[src/rtl/blood_ph_monitor.sv]
// Blood-pH monitor: classifies each valid pH sample as LOW/NORMAL/HIGH/FAULT,
// confirms acidosis (abnormalityP) or alkalosis (abnormalityQ) after a run of
// CONFIRM_CNT same-direction samples, and releases an alarm after CLEAR_CNT
// consecutive normal samples. FAULT samples are counted and otherwise ignored.
module blood_ph_monitor #(
  parameter int PH_W        = 4,
  parameter int LOW_TH      = 7,
  parameter int HIGH_TH     = 8,
  parameter int PH_MAX      = 14,
  parameter int CONFIRM_CNT = 3,
  parameter int CLEAR_CNT   = 2,
  parameter int FAULT_W     = 8
) (
  input  logic               clk,
  input  logic               rst_n,
  input  logic [PH_W-1:0]    bloodPH,
  input  logic               sampleValid,
  output logic               abnormalityP,
  output logic               abnormalityQ,
  output logic               alarmEvent,
  output logic               sensorFault,
  output logic [FAULT_W-1:0] faultCount
);

  localparam int RUN_MAX = (CONFIRM_CNT > CLEAR_CNT) ? CONFIRM_CNT : CLEAR_CNT;
  localparam int CNT_W   = $clog2(RUN_MAX + 1);

  localparam logic [CNT_W-1:0]   CONFIRM_V = CNT_W'(CONFIRM_CNT);
  localparam logic [CNT_W-1:0]   CLEAR_V   = CNT_W'(CLEAR_CNT);
  localparam logic [CNT_W-1:0]   CNT_ONE   = CNT_W'(1);
  localparam logic [FAULT_W-1:0] FC_ONE    = FAULT_W'(1);

  typedef enum logic [2:0] {
    NORMAL,
    SUSP_LOW,
    SUSP_HIGH,
    ALARM_LOW,
    ALARM_HIGH
  } stateT;

  typedef enum logic [1:0] {
    CLS_LOW,
    CLS_NORMAL,
    CLS_HIGH,
    CLS_FAULT
  } sampleClassT;

  // With a single-sample confirmation a run starts directly in the alarm state.
  localparam stateT           LOW_ENTRY  = (CONFIRM_CNT == 1) ? ALARM_LOW  : SUSP_LOW;
  localparam stateT           HIGH_ENTRY = (CONFIRM_CNT == 1) ? ALARM_HIGH : SUSP_HIGH;
  localparam logic [CNT_W-1:0] ENTRY_CNT = (CONFIRM_CNT == 1) ? '0 : CNT_ONE;

  stateT           state;
  stateT           stateNext;
  logic [CNT_W-1:0] cnt;
  logic [CNT_W-1:0] cntNext;
  logic [CNT_W-1:0] cntInc;
  sampleClassT     sampleClass;
  int              sampleVal;

  assign sampleVal = int'(bloodPH);
  assign cntInc    = cnt + CNT_ONE;

  // Classify the incoming sample; FAULT takes precedence over LOW/HIGH.
  always_comb begin
    // NOTE: every combinational output gets a default first so no path leaves it unassigned (no latch).
    sampleClass = CLS_NORMAL;
    if (sampleVal > PH_MAX)       sampleClass = CLS_FAULT;
    else if (sampleVal < LOW_TH)  sampleClass = CLS_LOW;
    else if (sampleVal > HIGH_TH) sampleClass = CLS_HIGH;
  end

  // Next state and run counter for an accepted non-fault sample.
  always_comb begin
    stateNext = state;
    cntNext   = cnt;
    if (sampleValid && sampleClass != CLS_FAULT) begin
      unique case (state)
        NORMAL, SUSP_LOW, SUSP_HIGH: begin
          unique case (sampleClass)
            CLS_LOW: begin
              if (state == SUSP_LOW) begin
                if (cntInc == CONFIRM_V) begin
                  stateNext = ALARM_LOW;
                  cntNext   = '0;
                end else begin
                  cntNext = cntInc;
                end
              end else begin
                stateNext = LOW_ENTRY;
                cntNext   = ENTRY_CNT;
              end
            end
            CLS_HIGH: begin
              if (state == SUSP_HIGH) begin
                if (cntInc == CONFIRM_V) begin
                  stateNext = ALARM_HIGH;
                  cntNext   = '0;
                end else begin
                  cntNext = cntInc;
                end
              end else begin
                stateNext = HIGH_ENTRY;
                cntNext   = ENTRY_CNT;
              end
            end
            default: begin
              stateNext = NORMAL;
              cntNext   = '0;
            end
          endcase
        end
        ALARM_LOW: begin
          unique case (sampleClass)
            CLS_LOW: cntNext = '0;
            CLS_HIGH: begin
              stateNext = HIGH_ENTRY;
              cntNext   = ENTRY_CNT;
            end
            default: begin
              if (cntInc == CLEAR_V) begin
                stateNext = NORMAL;
                cntNext   = '0;
              end else begin
                cntNext = cntInc;
              end
            end
          endcase
        end
        ALARM_HIGH: begin
          unique case (sampleClass)
            CLS_HIGH: cntNext = '0;
            CLS_LOW: begin
              stateNext = LOW_ENTRY;
              cntNext   = ENTRY_CNT;
            end
            default: begin
              if (cntInc == CLEAR_V) begin
                stateNext = NORMAL;
                cntNext   = '0;
              end else begin
                cntNext = cntInc;
              end
            end
          endcase
        end
        default: begin
          stateNext = NORMAL;
          cntNext   = '0;
        end
      endcase
    end
  end

  // State register plus registered alarm, event and fault outputs.
  always_ff @(posedge clk or negedge rst_n) begin
    if (!rst_n) begin
      state        <= NORMAL;
      cnt          <= '0;
      abnormalityP <= 1'b0;
      abnormalityQ <= 1'b0;
      alarmEvent   <= 1'b0;
      sensorFault  <= 1'b0;
      faultCount   <= '0;
    end else begin
      // NOTE: non-blocking assignments so every register samples pre-edge values.
      alarmEvent  <= 1'b0;
      sensorFault <= 1'b0;
      if (sampleValid) begin
        state        <= stateNext;
        cnt          <= cntNext;
        abnormalityP <= (stateNext == ALARM_LOW);
        abnormalityQ <= (stateNext == ALARM_HIGH);
        alarmEvent   <= ((stateNext == ALARM_LOW)  && !abnormalityP) ||
                        ((stateNext == ALARM_HIGH) && !abnormalityQ);
        if (sampleClass == CLS_FAULT) begin
          sensorFault <= 1'b1;
          if (faultCount != '1) faultCount <= faultCount + FC_ONE;
        end
      end
    end
  end

endmodule

[config.mk]
export PLATFORM = ihp-sg13g2
export DESIGN_NAME = blood_ph_monitor
export DESIGN_NICKNAME = d
export VERILOG_FILES = /design/src/rtl/blood_ph_monitor.sv
export SDC_FILE = /design/constraint.sdc
export NUM_CORES = 1
export LEC_CHECK = 0
export ABC_CLOCK_PERIOD_IN_PS = 1200
export BUFFER_PORTS_ARGS = -buffer_cell sg13g2_buf_2
export CAP_MARGIN = 30
export CORE_AREA = 18 18 81 84
export CTS_BUF_LIST = sg13g2_buf_2 sg13g2_buf_4 sg13g2_buf_8
export CTS_CLUSTER_DIAMETER = 200
export DETAILED_ROUTE_END_ITERATION = 10
export DIE_AREA = 0 0 99 102
export MAX_ROUTING_LAYER = Metal4
export PLACE_DENSITY = 0.71
export SLEW_MARGIN = 25
export SYNTH_ARGS = -nofsm -noshare
export SYNTH_HDL_FRONTEND = slang
export SYNTH_SLANG_ARGS = --single-unit
export TNS_END_PERCENT = 10
[constraint.sdc]
create_clock -name clk -period 1.2 [get_ports clk]
set_input_delay 0.18 -clock clk [delete_from_list [all_inputs] [get_ports clk]]
set_output_delay 0.18 -clock clk [all_outputs]
set_load 0.01 [all_outputs]
==> flow_summary.ini <==
[die]
nWellTaps = 0
die_w_um = 99
core.rowCount = 17
die-area_sq_um = 10100
ios = 19
core_sq_um = 4010
die_h_um = 102
start_util_pct = 43.8

[clock_tree]
clk_latency_ps = 180
tritoncts = done
cts.sinks = 17
hold_buffers = 0
cts_buffers = 5
root_buffer = buf_2
path_clk_slew_ps = 50
clk_path_buf_depth = 2
cts.htree.levels = 2

[layout]
syn_to_final_growth_pct = 28.2
diodes = 0
fin_cells = 164
final_core_util_pct = 56.1
drive_above_1_share_pct = 26.2
fillers = 235
nets = 170

[power]
total_leakage_power_nw = 120
max-vdd-ir-drop_v = 0.00482
total_power_mw = 1.69
powerDensity_nw_per_um2 = 751

[grt]
grt_overflow_total = 0
track_usage_pct = 7.34
grt_pass1_wl_um = 5850
grt_pass1_vias = 997
antenna_found_initial = 0
grt_max_degree = 9

[timing]
worst_slack_ps = -28.0
fin_crit_sh_pct = 102
max_freq_mhz = 814
tightest_slew_ps = 256
finClkSkew_ps = 2.50
fanout_violations = 0
setup_violations = 1
hold-worst-slack_ps = 164
rsz0062_at_grt = true
post-route-min-period_ps = 1230
slew_violations = 0
hold_viol = 0
slew_headroom_pct = 89.8

[yosys]
synth_warnings = 1
netlist_area_sq_um = 1750
synthCells = 111
synth_seq_cells = 17
avgSynthCellArea_sq_um = 15.8
ys_seq_area_share_pct = 47.5
ys_types = 27
syn_nets = 118

[setup_path]
cp-start-kind = flop
path_class = reg2reg
r2r_slack_ps = -30
required_ps = 1260
crit_fanout = 5
endpoint_kind = flop
arrival_ps = 1290

[placement]
port_buffers = 18
globalplace.congestion = 0.593
place_ws_ps = -204
dpl.hpwl_um = 2790
dp_cells = 149

[drt]
via_per_inst = 5.93
drc = 0
drtAntennaViolNets = 0
dr.pass1.iters = 4
vias = 972
drtIter0Drc = 58
routed_wl_um = 3600
wl_per_cell_um = 22.0

[status]
outcome = finished, violations left
violations = negative setup slack

[flow_run]
cap_viol_max_count = 0

[worst_hold_path]
hold_class = in2async
layout make-up:
class	count	area, sq um	share of cell area, %
inverters	8	43.5	1.94
repair buffers	50	426	19.0
multi-input cells	81	884	39.3
clock buffers	5	45.4	2.02
flip-flops and latches	17	835	37.1
clock inverters	3	16.3	0.726
cells by family after synthesis:
group                     after synthesis  share of synthesized area [%]
and+or+nand+nor                        48                           26.6
AOI/OAI and AO/OA                      27                           16.1
DFF                                    17                           47.5
buffers and inverters                  13                           4.86
xor gates and xnor gates                6                           4.96
flip-flops by register name, indices dropped and copies added, names as in the netlist:
| register | count |
|---|---|
| abnormalityP | 1 |
| sensorFault | 1 |
| faultCount | 8 |
| state | 3 |
| cnt | 2 |
| abnormalityQ | 1 |
| alarmEvent | 1 |
layer usage:
metal   wire [um]  up-vias  part of all wire, %  global-route usage, %
Metal4        262        0                  7.3                  0.564
Metal1          -      514                    -                      -
Metal2       1960      418                   54                   13.8
Metal5          0        -                    0                      -
Metal3       1380       40                   38                   7.62
power by group:
group          total (mW)  internal, mW  switching [mW]
Clock               0.218        0.0902           0.128
Combinational       0.504         0.240           0.264
Sequential          0.968         0.915          0.0534
synth_stat cells:
cell      number  area, sq um
and4_2         1         16.3
and4_1         1         14.5
and3_1         2         25.4
or4_1          1         14.5
or3_1          2         25.4
a21oi_1        9         81.6
nand2_1        8         58.1
o21ai_1        7         63.5
nor3_1         5         45.4
a21o_1         6         76.2
buf_2          3         27.2
nand3_1        5         45.4
dfrbpq_1      17          833
nand4_1        4         43.5
nor2_1         6         43.5
and2_1         1         9.07
nand2b_1       2         18.1
xor2_1         1         14.5
a21oi_2        1         14.5
nor4_1         2         21.8
inv_1          8         43.5
nor4_2         1         21.8
xnor2_1        5         72.6
buf_1          2         14.5
a221oi_1       1         14.5
a22oi_1        3         32.5
nor2b_1        7         63.5
metrics by stage:
| step | TNS, ps | instance area (sq um) |
|---|---|---|
| floorplan | 0 | 1750 |
| global placement | -53.6 | 2080 |
| detailed placement | -453 | 2080 |
| CTS | -11.4 | 2230 |
| global route | -362 | 2250 |
| finish | -28.0 | 2250 |
worst max-delay path, cell delays in order, from the launching register on:
cell      delay, ps
dfrbpq_1        210
nor2_2           90
and4_2          200
a21o_1          120
a221oi_1         80
buf_2           130
or4_1           210
a21oi_2          70
path summary, 6_finish.rpt:
check / depth (start not counted) / end / startpoint
max in group asynchronous: 2 / faultCount[3] / rst_n
hold reg to reg: 1 / faultCount[5] / faultCount[5]
hold / removal: 1 / faultCount[7] / rst_n
setup / recovery: 7 / alarmEvent / state[1]
setup reg to reg: 7 / alarmEvent / state[1]
min in group clk: 2 / abnormalityQ / sampleValid
layout by cell type (no fill, tap or decap), types with 5 or more instances in the layout:
| cell | n |
|---|---|
| o21ai_1 | 7 |
| dfrbpq_1 | 16 |
| a21oi_1 | 6 |
| xnor2_1 | 5 |
| nand2_1 | 8 |
| nand3_1 | 5 |
| nor2_1 | 5 |
| a21o_1 | 6 |
| buf_2 | 27 |
| inv_1 | 11 |
| buf_1 | 26 |
repair_timing:
item,CTS,global route
gates resized for setup,9,3
setup buffers,6,1
setup endpoints to repair,3,3
pin swaps,7,3
Note: power is estimated with default switching activity, not from simulation.
